===== config.mk =====
export PLATFORM = asap7
export DESIGN_NAME = pipeline_ctrl_flat
export DESIGN_NICKNAME = d
export VERILOG_FILES = /design/src/rtl/pipeline_ctrl_pkg.sv /design/src/rtl/pipeline_ctrl_if.sv /design/src/rtl/pipeline_ctrl_hazard_scoreboard.sv /design/src/rtl/pipeline_ctrl.sv /design/src/flat_wrapper.sv
export SDC_FILE = /design/constraint.sdc
export NUM_CORES = 1
export LEC_CHECK = 0
export ABC_CLOCK_PERIOD_IN_PS = 441
export BUFFER_PORTS_ARGS = -buffer_cell BUFx2_ASAP7_75t_R
export CAP_MARGIN = 20
export CORE_ASPECT_RATIO = 2
export CORE_MARGIN = 1.2
export CORE_UTILIZATION = 55
export CORNER = TC
export DETAILED_ROUTE_END_ITERATION = 10
export PLACE_DENSITY = 0.81
export SYNTH_ARGS = -nofsm -noshare
export SYNTH_HDL_FRONTEND = slang
export SYNTH_HIERARCHICAL = 1
export SYNTH_MINIMUM_KEEP_SIZE = 0
export SYNTH_SLANG_ARGS = --single-unit

===== constraint.sdc =====
# times in ps, capacitances in fF
create_clock -name clk -period 441 [get_ports clk]
set_clock_uncertainty 10 [all_clocks]
set_input_delay 22.05 -clock clk [delete_from_list [all_inputs] [get_ports clk]]
set_output_delay 22.05 -clock clk [all_outputs]
set_load 2 [all_outputs]

===== src/rtl/pipeline_ctrl_pkg.sv =====
// cpu_ctrl_pkg: shared types for the pipeline hazard/sequencing controller.
// FSM states, scoreboard entry, register-zero and NOP constants.
package cpu_ctrl_pkg;

  typedef enum logic {
    RUN     = 1'b0,
    BR_WAIT = 1'b1
  } state_e;

  localparam logic [4:0]  REG_ZERO = 5'd0;
  localparam logic [31:0] NOP      = 32'h0;

  typedef struct packed {
    logic       valid;
    logic [4:0] rd;
  } sb_entry_t;

  function automatic logic sb_hit(
    input sb_entry_t  e,
    input logic [4:0] r
  );
    return e.valid && (e.rd == r);
  endfunction

endpackage


===== src/rtl/pipeline_ctrl_if.sv =====
// pipeline_ctrl_if: ID-stage operands, WB redirect strobe and controls.
// master = pipeline side (drives ID/WB info), slave = pipeline_ctrl.
interface pipeline_ctrl_if #(
  parameter int CNT_W = 16
);
  import cpu_ctrl_pkg::*;

  logic             id_valid;
  logic [4:0]       id_rs;
  logic [4:0]       id_rt;
  logic             id_uses_rs;
  logic             id_uses_rt;
  logic             id_wr;
  logic [4:0]       id_rd;
  logic             id_is_branch;
  logic             pc_update;
  logic             pc_hold;
  logic             ifid_hold;
  logic             ifid_flush;
  logic             idex_bubble;
  logic             issue;
  logic             redirect_err;
  logic [CNT_W-1:0] stall_cnt;

  modport master (
    output id_valid, id_rs, id_rt,
    output id_uses_rs, id_uses_rt,
    output id_wr, id_rd, id_is_branch,
    output pc_update,
    input  pc_hold, ifid_hold, ifid_flush,
    input  idex_bubble, issue,
    input  redirect_err, stall_cnt
  );

  modport slave (
    input  id_valid, id_rs, id_rt,
    input  id_uses_rs, id_uses_rt,
    input  id_wr, id_rd, id_is_branch,
    input  pc_update,
    output pc_hold, ifid_hold, ifid_flush,
    output idex_bubble, issue,
    output redirect_err, stall_cnt
  );

endinterface


===== src/rtl/pipeline_ctrl_hazard_scoreboard.sv =====
// hazard_scoreboard: EX/MEM/WB in-flight destination shift register.
// Ports: push/push_rd new EX entry, clr_exmem squash, rs/rt query, hazard.
module hazard_scoreboard
  import cpu_ctrl_pkg::*;
#(
  parameter bit WB_BYPASS = 1'b0
) (
  input  logic       clk,
  input  logic       rst,
  input  logic       push,
  input  logic [4:0] push_rd,
  input  logic       clr_exmem,
  input  logic       uses_rs,
  input  logic [4:0] rs,
  input  logic       uses_rt,
  input  logic [4:0] rt,
  output logic       hazard
);

  sb_entry_t ex_q, mem_q, wb_q;
  sb_entry_t ex_d, mem_d, wb_d;

  always_comb begin
    ex_d.valid = push && (push_rd != REG_ZERO);
    ex_d.rd    = push_rd;
    mem_d      = ex_q;
    wb_d       = mem_q;
    if (clr_exmem) begin
      ex_d.valid  = 1'b0;
      mem_d.valid = 1'b0;
    end
  end

  always_ff @(posedge clk) begin
    if (!rst) begin
      ex_q  <= '0;
      mem_q <= '0;
      wb_q  <= '0;
    end else begin
      ex_q  <= ex_d;
      mem_q <= mem_d;
      wb_q  <= wb_d;
    end
  end

  logic rs_hit, rt_hit;

  // a write-before-read regfile lets the WB entry satisfy the read
  assign rs_hit = sb_hit(ex_q, rs) || sb_hit(mem_q, rs) ||
                  (!WB_BYPASS && sb_hit(wb_q, rs));
  assign rt_hit = sb_hit(ex_q, rt) || sb_hit(mem_q, rt) ||
                  (!WB_BYPASS && sb_hit(wb_q, rt));

  assign hazard = (uses_rs && (rs != REG_ZERO) && rs_hit) ||
                  (uses_rt && (rt != REG_ZERO) && rt_hit);

endmodule


===== src/rtl/pipeline_ctrl.sv =====
// pipeline_ctrl: issue/stall/flush decisions for the 5-stage pipeline.
// Ports: clk, rst (sync, active-low), bus (pipeline_ctrl_if.slave).
module pipeline_ctrl
  import cpu_ctrl_pkg::*;
#(
  parameter int BR_LAT    = 3,
  parameter bit WB_BYPASS = 1'b0,
  parameter int CNT_W     = 16
) (
  input logic           clk,
  input logic           rst,
  pipeline_ctrl_if.slave bus
);

  localparam int BW = $clog2(BR_LAT + 1);
  localparam logic [BW-1:0] BR_ONE  = BW'(1);
  localparam logic [BW-1:0] BR_INIT = BW'(BR_LAT);

  state_e           state_q, state_d;
  logic [BW-1:0]    br_cnt_q, br_cnt_d;
  logic [CNT_W-1:0] stall_cnt_q, stall_cnt_d;
  logic             redirect_err_q, redirect_err_d;

  logic pc_hold, ifid_hold, ifid_flush;
  logic idex_bubble, issue, clr_exmem;
  logic hazard;

  hazard_scoreboard #(
    .WB_BYPASS (WB_BYPASS)
  ) u_sb (
    .clk       (clk),
    .rst       (rst),
    .push      (issue && bus.id_wr),
    .push_rd   (bus.id_rd),
    .clr_exmem (clr_exmem),
    .uses_rs   (bus.id_uses_rs),
    .rs        (bus.id_rs),
    .uses_rt   (bus.id_uses_rt),
    .rt        (bus.id_rt),
    .hazard    (hazard)
  );

  // one-hot case selects encode the priority order explicitly
  logic run, live;
  logic sel_redir, sel_br, sel_idle, sel_stall, sel_go;

  assign run       = (state_q == RUN);
  assign live      = rst && run && !bus.pc_update;
  assign sel_redir = rst && run && bus.pc_update;
  assign sel_br    = rst && !run;
  assign sel_idle  = live && !bus.id_valid;
  assign sel_stall = live && bus.id_valid && hazard;
  assign sel_go    = live && bus.id_valid && !hazard;

  always_comb begin
    pc_hold        = 1'b0;
    ifid_hold      = 1'b0;
    ifid_flush     = 1'b0;
    idex_bubble    = 1'b0;
    issue          = 1'b0;
    clr_exmem      = 1'b0;
    state_d        = state_q;
    br_cnt_d       = br_cnt_q;
    stall_cnt_d    = stall_cnt_q;
    redirect_err_d = redirect_err_q;
    unique case (1'b1)
      !rst: ;
      sel_redir: begin
        ifid_flush     = 1'b1;
        idex_bubble    = 1'b1;
        clr_exmem      = 1'b1;
        redirect_err_d = 1'b1;
      end
      sel_br: begin
        idex_bubble = 1'b1;
        br_cnt_d    = br_cnt_q - BR_ONE;
        if (br_cnt_q > BR_ONE) begin
          pc_hold    = 1'b1;
          ifid_flush = 1'b1;
          if (bus.pc_update) redirect_err_d = 1'b1;
        end else begin
          // branch in WB: fetch resumes at pc_new or branch+4
          ifid_flush = bus.pc_update;
          state_d    = RUN;
        end
      end
      sel_idle: idex_bubble = 1'b1;
      sel_stall: begin
        pc_hold     = 1'b1;
        ifid_hold   = 1'b1;
        idex_bubble = 1'b1;
        if (stall_cnt_q != '1) stall_cnt_d = stall_cnt_q + 1'b1;
      end
      sel_go: begin
        issue = 1'b1;
        if (bus.id_is_branch) begin
          pc_hold    = 1'b1;
          ifid_flush = 1'b1;
          state_d    = BR_WAIT;
          br_cnt_d   = BR_INIT;
        end
      end
    endcase
  end

  always_ff @(posedge clk) begin
    if (!rst) begin
      state_q        <= RUN;
      br_cnt_q       <= '0;
      stall_cnt_q    <= '0;
      redirect_err_q <= 1'b0;
    end else begin
      state_q        <= state_d;
      br_cnt_q       <= br_cnt_d;
      stall_cnt_q    <= stall_cnt_d;
      redirect_err_q <= redirect_err_d;
    end
  end

  assign bus.pc_hold      = pc_hold;
  assign bus.ifid_hold    = ifid_hold;
  assign bus.ifid_flush   = ifid_flush;
  assign bus.idex_bubble  = idex_bubble;
  assign bus.issue        = issue;
  assign bus.redirect_err = redirect_err_q;
  assign bus.stall_cnt    = stall_cnt_q;

endmodule


===== src/flat_wrapper.sv =====
// flat-port wrapper written by rule: the top's interface ports become plain ports
module pipeline_ctrl_flat import cpu_ctrl_pkg::*;
#(
  parameter int BR_LAT    = 3,
  parameter bit WB_BYPASS = 1'b0,
  parameter int CNT_W     = 16
)
  (clk, rst, bus_id_valid, bus_id_rs, bus_id_rt, bus_id_uses_rs, bus_id_uses_rt, bus_id_wr, bus_id_rd, bus_id_is_branch, bus_pc_update, bus_pc_hold, bus_ifid_hold, bus_ifid_flush, bus_idex_bubble, bus_issue, bus_redirect_err, bus_stall_cnt);
  pipeline_ctrl_if #(.CNT_W(CNT_W)) bus_i ();
  input logic clk;
  input logic rst;
  input wire logic [$bits(bus_i.id_valid)-1:0] bus_id_valid;
  input wire logic [$bits(bus_i.id_rs)-1:0] bus_id_rs;
  input wire logic [$bits(bus_i.id_rt)-1:0] bus_id_rt;
  input wire logic [$bits(bus_i.id_uses_rs)-1:0] bus_id_uses_rs;
  input wire logic [$bits(bus_i.id_uses_rt)-1:0] bus_id_uses_rt;
  input wire logic [$bits(bus_i.id_wr)-1:0] bus_id_wr;
  input wire logic [$bits(bus_i.id_rd)-1:0] bus_id_rd;
  input wire logic [$bits(bus_i.id_is_branch)-1:0] bus_id_is_branch;
  input wire logic [$bits(bus_i.pc_update)-1:0] bus_pc_update;
  output wire logic [$bits(bus_i.pc_hold)-1:0] bus_pc_hold;
  output wire logic [$bits(bus_i.ifid_hold)-1:0] bus_ifid_hold;
  output wire logic [$bits(bus_i.ifid_flush)-1:0] bus_ifid_flush;
  output wire logic [$bits(bus_i.idex_bubble)-1:0] bus_idex_bubble;
  output wire logic [$bits(bus_i.issue)-1:0] bus_issue;
  output wire logic [$bits(bus_i.redirect_err)-1:0] bus_redirect_err;
  output wire logic [$bits(bus_i.stall_cnt)-1:0] bus_stall_cnt;
  assign bus_i.id_valid = bus_id_valid;
  assign bus_i.id_rs = bus_id_rs;
  assign bus_i.id_rt = bus_id_rt;
  assign bus_i.id_uses_rs = bus_id_uses_rs;
  assign bus_i.id_uses_rt = bus_id_uses_rt;
  assign bus_i.id_wr = bus_id_wr;
  assign bus_i.id_rd = bus_id_rd;
  assign bus_i.id_is_branch = bus_id_is_branch;
  assign bus_i.pc_update = bus_pc_update;
  assign bus_pc_hold = bus_i.pc_hold;
  assign bus_ifid_hold = bus_i.ifid_hold;
  assign bus_ifid_flush = bus_i.ifid_flush;
  assign bus_idex_bubble = bus_i.idex_bubble;
  assign bus_issue = bus_i.issue;
  assign bus_redirect_err = bus_i.redirect_err;
  assign bus_stall_cnt = bus_i.stall_cnt;
  pipeline_ctrl #(.BR_LAT(BR_LAT), .WB_BYPASS(WB_BYPASS), .CNT_W(CNT_W)) u_core (.clk(clk), .rst(rst), .bus(bus_i));
endmodule

==> results of run 1 <==
## layout make-up
cell class | count | area, um^2
Clock buffer | 7 | 0.773
Fill cell | 267 | 13.2
Inverter | 38 | 1.75
Multi-Input combinational cell | 138 | 15.7
Sequential cell | 38 | 11.1
Tap cell | 74 | 2.16
Timing Repair Buffer | 76 | 5.98
## power by group
group	internal (mW)	switching [mW]	total (mW)
registers	0.103	0.00223	0.106
logic	0.0176	0.0119	0.0295
clock network	0.0305	0.0322	0.0627
## sequential cells by signal, indices dropped and copies added, names as in the netlist
name / count
u_core/br_cnt_q: 2
u_core/bus.stall_cnt: 16
u_core/state_q: 1
u_core/bus.redirect_err: 1
u_core/u_sb/wb_q: 6
u_core/u_sb/mem_q: 6
u_core/u_sb/ex_q: 6
## metrics by stage
step | hold slack [ps] | power [mW]
floorplan | 15.3 | 0.126
global placement | 36.6 | 0.135
detailed placement | 36.9 | 0.135
CTS | 0.793 | 0.198
global route | 0.655 | 0.202
finish | 3.81 | 0.198
## critical path, delay by kind of cell, from the launching register on
| kind | cells | cell delay (ps) |
|---|---|---|
| simple gates | 5 | 145 |
| buf+inv | 5 | 84 |
| xor+xnor | 1 | 31 |
| compound gates | 1 | 33 |
| flops | 1 | 68 |
## cell families after synthesis
| group | synth area share [%] |
|---|---|
| buffers and inverters | 7.63 |
| flip-flops | 38.4 |
| AO/OA/AOI/OAI | 12.5 |
| XOR/XNOR | 14.0 |
| AND/OR/NAND/NOR | 27.5 |
## layer usage
| metal | part of all wire [%] | vias up | track usage [%] |
|---|---|---|---|
| M6 | 0 | 0 | 0 |
| M7 | 0 | - | 0 |
| M2 | 30 | 1145 | 12.4 |
| M5 | 6.3 | 0 | 4.48 |
| M1 | - | 896 | - |
| M4 | 7.8 | 35 | 3.13 |
| M3 | 55 | 121 | 18.8 |
## how the worst max path moves through the flow
stage                                               start                               endpoint  slack [ps]  depth (start not counted)
final                     u_core/u_sb/mem_q[2]$_SDFF_PN0_                            bus_pc_hold          -9                         12
after global routing      u_core/u_sb/mem_q[1]$_SDFF_PN0_                            bus_pc_hold         -18                         12
after CTS                 u_core/u_sb/mem_q[2]$_SDFF_PN0_                            bus_pc_hold          -5                         12
after detailed placement   u_core/u_sb/ex_q[1]$_SDFF_PN0_  u_core/bus.stall_cnt[13]$_SDFFE_PN0P_          17                         10
after global placement     u_core/u_sb/ex_q[1]$_SDFF_PN0_  u_core/bus.stall_cnt[13]$_SDFFE_PN0P_          20                         10
after floorplan           u_core/u_sb/mem_q[3]$_SDFF_PN0_  u_core/bus.stall_cnt[15]$_SDFFE_PN0P_          32                         11
## cells in the final DEF, fill, tap and decap left out, drive strengths merged, types with 3 or more instances in the layout
cell	count
AND2	21
AND3	12
AND4	6
AO21	4
AOI21	4
BUF	83
DFFHQN	38
INV	38
NAND2	7
NOR2	6
OA21	3
OA211	8
OAI21	4
OR3	9
OR4	11
OR5	6
XNOR2	7
XOR2	18
## timing repair
item | 4_1_cts | 5_1_grt
setup endpoints to repair | 3 | 9
setup buffers | 12 | 0
gates resized for setup | 8 | 2
pin swaps | 13 | 1
hold endpoints to repair | 9 | 2
hold buffers | 14 | 2
==> results by group, run 1 <==
Flow run
  • Max_cap viols: 0

Detailed routing
  • 1st-pass router iterations: 4
  • Vias/cell: 5.92
  • # DRC: 0
  • WL final: 617 um
  • WL M4: 48 um
  • Total vias in the final route: 2,197
  • Antenna-violating nets left: 0
  • DR iter-0 viols: 40
  • WL per Instance: ~1.7 um
  • M3 Wirelength: ~340 um
  • Routed length on M2: 188 um

Power
  • Leak: approximately 34 nW
  • Max VDD drop: 0.00296 V
  • Power Density: 5280 nW/um^2

Critical path
  • Slowest cell delay on critical path: 68 ps
  • Crit-path cells: BUFx3 > XOR2x2 > AND4x1 > AND3x1 > OR3x1 > AO33x2 > INVx2 > OR5x2 > BUFx6f > INVx5 > OR2x2 > BUFx6f
  • CP Capture Type: primary output
  • FF-to-FF Start: u_core/u_sb/mem_q[2]$_SDFF_PN0_
  • Setup slack, reg-to-reg: -8 ps
  • WP data required: 409 ps
  • Critical path fanouts, max: 4
  • Critical R2R Capture: u_core/bus.stall_cnt[14]$_SDFFE_PN0P_
  • Setup CP Type: register to primary output
  • Reg2Reg Depth: 12
  • Cell mode on critical path: BUFx6f
  • Startpoint Class: register
  • Critical Path AT: 418 ps
  • Critical-path top delay cell: DFFHQNx1

Worst hold path
  • Worst hold start: bus_id_wr
  • Worst Hold Class: primary input to register
  • Min-Delay Endpoint: u_core/u_sb/ex_q[5]$_SDFF_PP0_
  • Hold path cells: 4

Synthesis
  • Warnings, synthesis: 34
  • Distinct cells, synth: 33
  • Most used DFF post-synth: DFFHQNx1
  • Mapped Cells: 220
  • Syn Nets: about 240
  • Sequential element share of the synthesized area: around two fifths
  • Synth Area per Inst: 0.131 um^2
  • Synth Cell Area: 28.8 um^2
  • Most frequent cells after synthesis: DFFHQNx1, INVx1, AND2x2
  • Yosys reg bits: 38
  • Share of the synthesized area in the top cell type: approximately two fifths
  • Leading area contributor after synthesis: DFFHQNx1
  • Top post-synthesis cells by area: DFFHQNx1, XOR2x2, AND2x2
  • Async SR Flop Fraction: 0%
  • Count leader, synth: DFFHQNx1

Place
  • Dpl cells: 336
  • DPL Wire Length: 471 um
  • Port Buf Inserts: 44
  • Placed cell area: 34.0 um^2
  • Gp weighted congestion: 0.513
  • Post-place setup slack: 16.8 ps

Floorplanning
  • Starting Density: 56.9%
  • Die area: 95.1 um^2
  • I/O pin count: between 40 and 50
  • Die width: 7.52 um
  • FP Rows: 37
  • Total core area: between 50 and 60 um^2
  • Die Y: 12.6 um

STA
  • RSZ-0062 raised after global routing: true
  • Final Setup Violations: 5
  • Max Clock Freq: ~2200 MHz
  • Worst slew pin tran: slightly below 90 ps
  • Fin crit share: 102%
  • Clock period minus worst slack: 450 ps
  • Setup ws final: -8.68 ps
  • Final Hold Vio Count: 0
  • Slew Limit Fails: 0
  • Worst slew margin: 72.4%
  • Setup tns final: -28.3 ps

GRT
  • Vias in the first global route: ~2,200
  • Global-route wire length before repair: about 1000 um
  • Total grt overflow: 0
  • Gr usage total: 8.05%
  • Largest net degree at the start of global routing: 41

Layout
  • Final Util: about three quarters
  • Fraction of layout cells with a size suffix above 1: 51.5%
  • Antenna Cells: 0
  • Final nets: 320
  • Final cell area excluding filler cells: around 37 um^2
  • Area Growth Syn to Fin: 29.9%
  • Post-Layout Cell Count: between 300 and 400

CTS
  • CTS H-tree lvls: 2
  • Root buffer cell: BUFx2
  • CTS tree: done
  • Clk buf depth: 2
  • Clock transition at path regs: 34 ps
  • Sink Count: 38
  • CTS Buf Count: 5
  • Worst-Skew Late Latency: 54 ps

Outcome
  • Status: finished with violations
  • Failing checks: negative setup slack
Note: power is estimated with default switching activity, not from simulation.
==> inputs of run 2 (changes only) <==
--- a/config.mk
+++ b/config.mk
@@ -5,15 +5,16 @@
 export SDC_FILE = /design/constraint.sdc
 export NUM_CORES = 1
 export LEC_CHECK = 0
-export ABC_CLOCK_PERIOD_IN_PS = 441
+export ABC_CLOCK_PERIOD_IN_PS = 520
 export BUFFER_PORTS_ARGS = -buffer_cell BUFx2_ASAP7_75t_R
 export CAP_MARGIN = 20
 export CORE_ASPECT_RATIO = 2
 export CORE_MARGIN = 1.2
-export CORE_UTILIZATION = 55
+export CORE_UTILIZATION = 60
 export CORNER = TC
 export DETAILED_ROUTE_END_ITERATION = 10
-export PLACE_DENSITY = 0.81
+export PLACE_DENSITY = 0.87
+export RECOVER_POWER = 50
 export SYNTH_ARGS = -nofsm -noshare
 export SYNTH_HDL_FRONTEND = slang
 export SYNTH_HIERARCHICAL = 1
==> constraint.sdc (replaced) <==
# times in ps, capacitances in fF
create_clock -name clk -period 520 [get_ports clk]
set_clock_uncertainty 10 [all_clocks]
set_input_delay 26 -clock clk [delete_from_list [all_inputs] [get_ports clk]]
set_output_delay 26 -clock clk [all_outputs]
set_load 2 [all_outputs]
==> run 2 against run 1 <==
  * The run now ends clean
  * Clock power fell by 30%
  * Critical path type unchanged
  * Largest cell class unchanged
  * Sequential share of layout area up 1.9 points
  * Power fell by 21%
==> results by group, run 2 (same netlist as run 1, synthesis figures left out) <==
Outcome
  • Status: complete, no violations

Detailed routing
  • # DRC: 0
  • Total vias in the final route: 2,108
  • M3 Wirelength: 333 um
  • Antenna-violating nets left: 0
  • 1st-pass router iterations: 4
  • Vias/cell: between 6 and 7
  • WL per Instance: 1.71 um
  • WL final: ~600 um
  • DR iter-0 viols: 33
  • Routed length on M2: 168 um
  • WL M4: 51 um

STA
  • Fin crit share: 89.7%
  • Setup tns final: 0 ps
  • Clock period minus worst slack: 467 ps
  • Final Setup Violations: 0
  • Slew Limit Fails: 0
  • Final hold slack: 4.51 ps
  • Final Hold Vio Count: 0
  • Worst slew margin: 61.2%
  • Worst slew pin tran: 124 ps
  • RSZ-0062 raised after global routing: false
  • Setup ws final: ~53 ps
  • Max Clock Freq: about 2100 MHz

Floorplanning
  • Die width: approximately 7.3 um
  • Total core area: between 40 and 50 um^2
  • Die Y: 12.2 um
  • Starting Density: 62.8%
  • Die area: approximately 89 um^2
  • FP Rows: 35
  • I/O pin count: 45

CTS
  • Root buffer cell: BUFx2
  • Clk buf depth: 2
  • Clock transition at path regs: 36 ps
  • Post-CTS setup buffer count: 0
  • CTS resizes: 0
  • Sink Count: 38
  • CTS tree: done
  • CTS H-tree lvls: 2
  • CTS Buf Count: 5
  • Worst-Skew Late Latency: 54 ps

Power
  • Pwr Total: between 150 and 200 uW
  • Max VDD drop: around 0.0018 V
  • Sw frac: 25.8%
  • Sequential share of power: roughly 58%
  • Combinational share of power: 14.3%
  • Leak: 30.4 nW
  • Psw: 40.3 uW
  • Int Power: 116 uW
  • Power Density: 4420 nW/um^2
  • Clock share of power: 28.1%

Place
  • DPL Wire Length: approximately 470 um
  • Gp weighted congestion: 0.519
  • Post-place setup slack: 87.9 ps
  • Dpl cells: 329
  • Placed cell area: 33.7 um^2
  • Port Buf Inserts: 44

GRT
  • Vias in the first global route: about 2,200
  • Total grt overflow: 0
  • Largest net degree at the start of global routing: approximately 40
  • Gr usage total: 8.64%
  • Global-route wire length before repair: 974 um

Flow run
  • Max_cap viols: 0

Layout
  • Area Growth Syn to Fin: 22.1%
  • Max reg flops: 16
  • Final nets: 302
  • Post-Layout Cell Count: 350
  • Commonest cells after routing, fill and taps aside: BUFx2, DFFHQNx1, INVx1
  • Antenna Cells: 0
  • Fraction of layout cells with a size suffix above 1: 47.9%
  • Most common cell after layout, fill and taps aside: BUFx2
  • Final Util: 76.7%
  • Final cell area excluding filler cells: 35.2 um^2

Critical path
  • Critical path fanouts, max: 4
  • CP Capture Type: primary output
  • Critical Path AT: about 430 ps
  • WP data required: approximately 480 ps
  • Setup CP Type: register to primary output
  • Setup slack, reg-to-reg: just over 80 ps
  • Startpoint Class: register

Worst hold path
  • Worst Hold Class: primary input to register
[run 2: what timing repair did]
item                                   4_1_cts  5_1_grt
hold buffers                                13        0
endpoints found under the hold margin        9        0
setup endpoints to repair                    0        0
[run 2: path summary, 6_finish.rpt]
check,endpoint,start,cells past startpoint
max,bus_ifid_flush,u_core/u_sb/mem_q[4]$_SDFF_PN0_,10
max reg2reg,u_core/bus.stall_cnt[14]$_SDFFE_PN0P_,u_core/u_sb/mem_q[3]$_SDFF_PN0_,10
min,u_core/state_q$_SDFFE_PN0P_,bus_id_is_branch,3
min reg2reg,u_core/bus.stall_cnt[15]$_SDFFE_PN0P_,u_core/bus.stall_cnt[15]$_SDFFE_PN0P_,1
[run 2: layout make-up]
class	count	area (um^2)
multi-input cells	138	15.6
flip-flops and latches	38	11.1
fillers	239	10.7
repair buffers	58	4.23
well taps	70	2.04
inverters	38	1.69
clock buffers	6	0.481
clock inverters	2	0.146
[run 2: power by group through the flow]
stage / clock, mW / combinational (mW) / sequential [mW]
after floorplan: 0 / 0.0136 / 0.0932
after global placement: 0 / 0.0204 / 0.0935
after detailed placement: 0 / 0.0205 / 0.0936
after CTS: 0.0439 / 0.0223 / 0.0897
after global routing: 0.0465 / 0.0232 / 0.0898
final: 0.0438 / 0.0223 / 0.0897
[run 2: critical path, cell delays in order (launching register included)]
cell and delay, ps:
DFFHQNx1 70, XOR2x2 35, AND4x1 15, OA211x2 36, OR3x1 28, AO33x2 44, INVx1 13, AND5x1 51
AO32x1 38, OA21x2 26, BUFx2 21
[run 2: layer usage]
metal	vias up	global-route usage, %	share of wire [%]
M7	-	0	0
M6	0	0	0
M5	0	5.06	7.2
M4	36	3.04	8.5
M3	106	20.2	56
M2	1105	13.2	28
M1	861	-	-
==> inputs of run 3 (changes only) <==
--- a/config.mk
+++ b/config.mk
@@ -5,16 +5,17 @@
 export SDC_FILE = /design/constraint.sdc
 export NUM_CORES = 1
 export LEC_CHECK = 0
+export ABC_AREA = 1
 export ABC_CLOCK_PERIOD_IN_PS = 520
 export BUFFER_PORTS_ARGS = -buffer_cell BUFx2_ASAP7_75t_R
 export CAP_MARGIN = 20
 export CORE_ASPECT_RATIO = 2
 export CORE_MARGIN = 1.2
-export CORE_UTILIZATION = 60
+export CORE_UTILIZATION = 61
 export CORNER = TC
 export DETAILED_ROUTE_END_ITERATION = 10
 export PLACE_DENSITY = 0.87
-export RECOVER_POWER = 50
+export RECOVER_POWER = 100
 export SYNTH_ARGS = -nofsm -noshare
 export SYNTH_HDL_FRONTEND = slang
 export SYNTH_HIERARCHICAL = 1
==> run 3 against run 2 <==
  * Maximum frequency is 14% higher
  * Count of clock-buffer cells in the layout stayed put
  * Register-to-register slack better by 67 ps
  * Global-route usage is 0.32 points lower
  * Largest cell class unchanged
  * Largest power group unchanged
==> results by group, run 3 <==
Synthesis
  • Yosys reg bits: 38
  • Most used DFF post-synth: DFFHQNx1
  • Count leader, synth: DFFHQNx1
  • Distinct cells, synth: 27
  • Mapped Cells: about 260
  • Sequential element share of the synthesized area: 32.1%
  • Share of the synthesized area in the top cell type: 32.1%
  • Synth Cell Area: ~35 um^2
  • Async SR Flop Fraction: 0%
  • Syn Nets: 280
  • Top post-synthesis cells by area: DFFHQNx1, NOR2x1, XNOR2x1
  • Most frequent cells after synthesis: DFFHQNx1, NOR2x1, INVx1
  • Warnings, synthesis: 34
  • Synth Area per Inst: 0.134 um^2
  • Leading area contributor after synthesis: DFFHQNx1

Worst hold path
  • Min-Delay Endpoint: u_core/bus.stall_cnt[14]$_SDFFE_PN0P_
  • Worst hold start: rst
  • Hold path cells: 3
  • Worst Hold Class: primary input to register

Layout
  • Max reg flops: 16
  • Most common cell after layout, fill and taps aside: BUFx2
  • Final nets: 341
  • Fraction of layout cells with a size suffix above 1: 36.4%
  • Antenna Cells: 0
  • Commonest cells after routing, fill and taps aside: BUFx2, DFFHQNx1, NOR2x1
  • Area Growth Syn to Fin: 19.1%

STA
  • Final Hold Vio Count: 0
  • Worst slew pin tran: 150 ps
  • Slew Limit Fails: 0
  • Clock period minus worst slack: 410 ps
  • Setup tns final: 0 ps
  • Final Setup Violations: 0
  • Max Clock Freq: 2440 MHz
  • Final hold slack: around 9.0 ps
  • Fin crit share: 78.9%
  • Worst slew margin: 53.0%
  • RSZ-0062 raised after global routing: false

Floorplanning
  • Die Y: 13.0 um
  • Die area: 101 um^2
  • FP Rows: 38
  • Starting Density: 64.2%
  • Total core area: about 54 um^2
  • Die width: 7.72 um
  • I/O pin count: 45

GRT
  • Total grt overflow: 0
  • Largest net degree at the start of global routing: 24
  • Vias in the first global route: 2,296
  • Global-route wire length before repair: 1.03 mm
  • Gr usage total: 8.33%

CTS
  • CTS tree: done
  • Worst-Skew Late Latency: 55 ps
  • CTS resizes: 0
  • Root buffer cell: BUFx2
  • Clk buf depth: 2
  • Clock transition at path regs: 37 ps
  • CTS Buf Count: 5
  • Sink Count: 38
  • CTS H-tree lvls: 2

Outcome
  • Status: complete, no violations

Detailed routing
  • WL M4: about 39 um
  • WL final: about 630 um
  • Antenna-violating nets left: 0
  • WL per Instance: ~1.6 um
  • M3 Wirelength: 367 um
  • DR iter-0 viols: 12
  • Routed length on M2: 204 um
  • Total vias in the final route: about 2,200
  • # DRC: 0
  • 1st-pass router iterations: 4
  • Vias/cell: 5.54

Critical path
  • CP Capture Type: primary output
  • Critical Path AT: 374 ps
  • Setup slack, reg-to-reg: 149 ps
  • Setup CP Type: register to primary output
  • Critical path fanouts, max: 6
  • WP data required: 484 ps
  • Reg2Reg Depth: 11
  • Startpoint Class: register
  • FF-to-FF Start: u_core/u_sb/ex_q[0]$_SDFF_PN0_
  • Critical R2R Capture: u_core/bus.stall_cnt[9]$_SDFFE_PN0P_

Place
  • Gp weighted congestion: 0.513
  • DPL Wire Length: 513 um
  • Port Buf Inserts: 44

Power
  • Pwr Total: 162 uW
  • Leak: 32.6 nW
  • Max VDD drop: 0.00285 V
  • Power Density: ~3900 nW/um^2

Flow run
  • Max_cap viols: 0
==> run 3: changes by cell type after synthesis, moves of 6 or more <==
cell / delta
XOR2x2: -13
NOR3x1: +6
XNOR2x2: +7
OAI21x1: +7
OR3x1: -8
OR4x1: -8
AND2x2: -11
OA211x2: -8
NOR2x2: +9
NOR2x1: +29
XNOR2x1: +15
INVx1: -7
AOI21x1: +10
NAND2x1: +17
==> run 3: metrics by stage <==
step	setup slack, ps	util (%)	instance area [um^2]	cells
after floorplan	199	-	34.5	257
after global placement	174	73.3	39.4	372
after detailed placement	172	73.3	39.4	372
after CTS	117	76.4	41.0	394
after global routing	91.7	76.5	41.1	395
final	110	76.5	41.1	395
==> run 3: kinds of logic after synthesis <==
family,synth area share (%)
AND/OR/NAND/NOR,32.7
AO/OA/AOI/OAI,13.0
flip-flops,32.1
buffers and inverters,5.75
XOR/XNOR,16.5
==> run 3: worst max-delay path by stage <==
| stage | from | end | slack, ps | cells after the start |
|---|---|---|---|---|
| floorplan | u_core/u_sb/mem_q[0]$_SDFF_PN0_ | u_core/bus.stall_cnt[5]$_SDFFE_PN0P_ | 199 | 12 |
| global placement | u_core/u_sb/mem_q[0]$_SDFF_PN0_ | u_core/bus.stall_cnt[9]$_SDFFE_PN0P_ | 174 | 11 |
| detailed placement | u_core/u_sb/mem_q[0]$_SDFF_PN0_ | u_core/bus.stall_cnt[9]$_SDFFE_PN0P_ | 172 | 11 |
| CTS | u_core/u_sb/mem_q[0]$_SDFF_PN0_ | bus_ifid_flush | 117 | 11 |
| global route | u_core/u_sb/mem_q[0]$_SDFF_PN0_ | bus_pc_hold | 92 | 10 |
| finish | u_core/u_sb/ex_q[0]$_SDFF_PN0_ | bus_pc_hold | 110 | 10 |
==> run 3: worst max-delay path, stage by stage (launching register included) <==
cell	delay, ps
DFFHQNx1	75
XNOR2x1	33
NOR3x1	20
NAND2x1	20
NAND2x1	12
OAI21x1	18
NAND2x2	13
NAND2x1	28
INVx1	38
OR3x1	38
BUFx2	23
==> run 3: power breakdown <==
group / total [mW] / leakage, nW / switching (mW) / internal (mW)
Combinational: 0.0268 / 23.5 / 0.0131 / 0.0137
Sequential: 0.0898 / 8.41 / 0.00235 / 0.0875
Clock: 0.0451 / 0.631 / 0.0303 / 0.0148
==> run 3: area by class of cell <==
| type | instances | area (um^2) |
|---|---|---|
| well taps | 76 | 2.22 |
| flip-flops and latches | 38 | 11.1 |
| clock buffers | 6 | 0.481 |
| clock inverters | 2 | 0.146 |
| repair buffers | 59 | 4.30 |
| fillers | 272 | 12.7 |
| multi-input cells | 182 | 21.4 |
| inverters | 32 | 1.41 |
==> run 3: routing by layer <==
layer	global-route usage [%]	share of wire, %
M4	2.65	6.2
M6	0	0
M7	0	0
M3	20.0	58
M5	3.38	3.0
M2	13.9	32
==> run 3: repair_timing <==
item	4_1_cts	5_1_grt
endpoints found under the hold margin	9	1
hold buffers	14	1
setup buffers	0	0
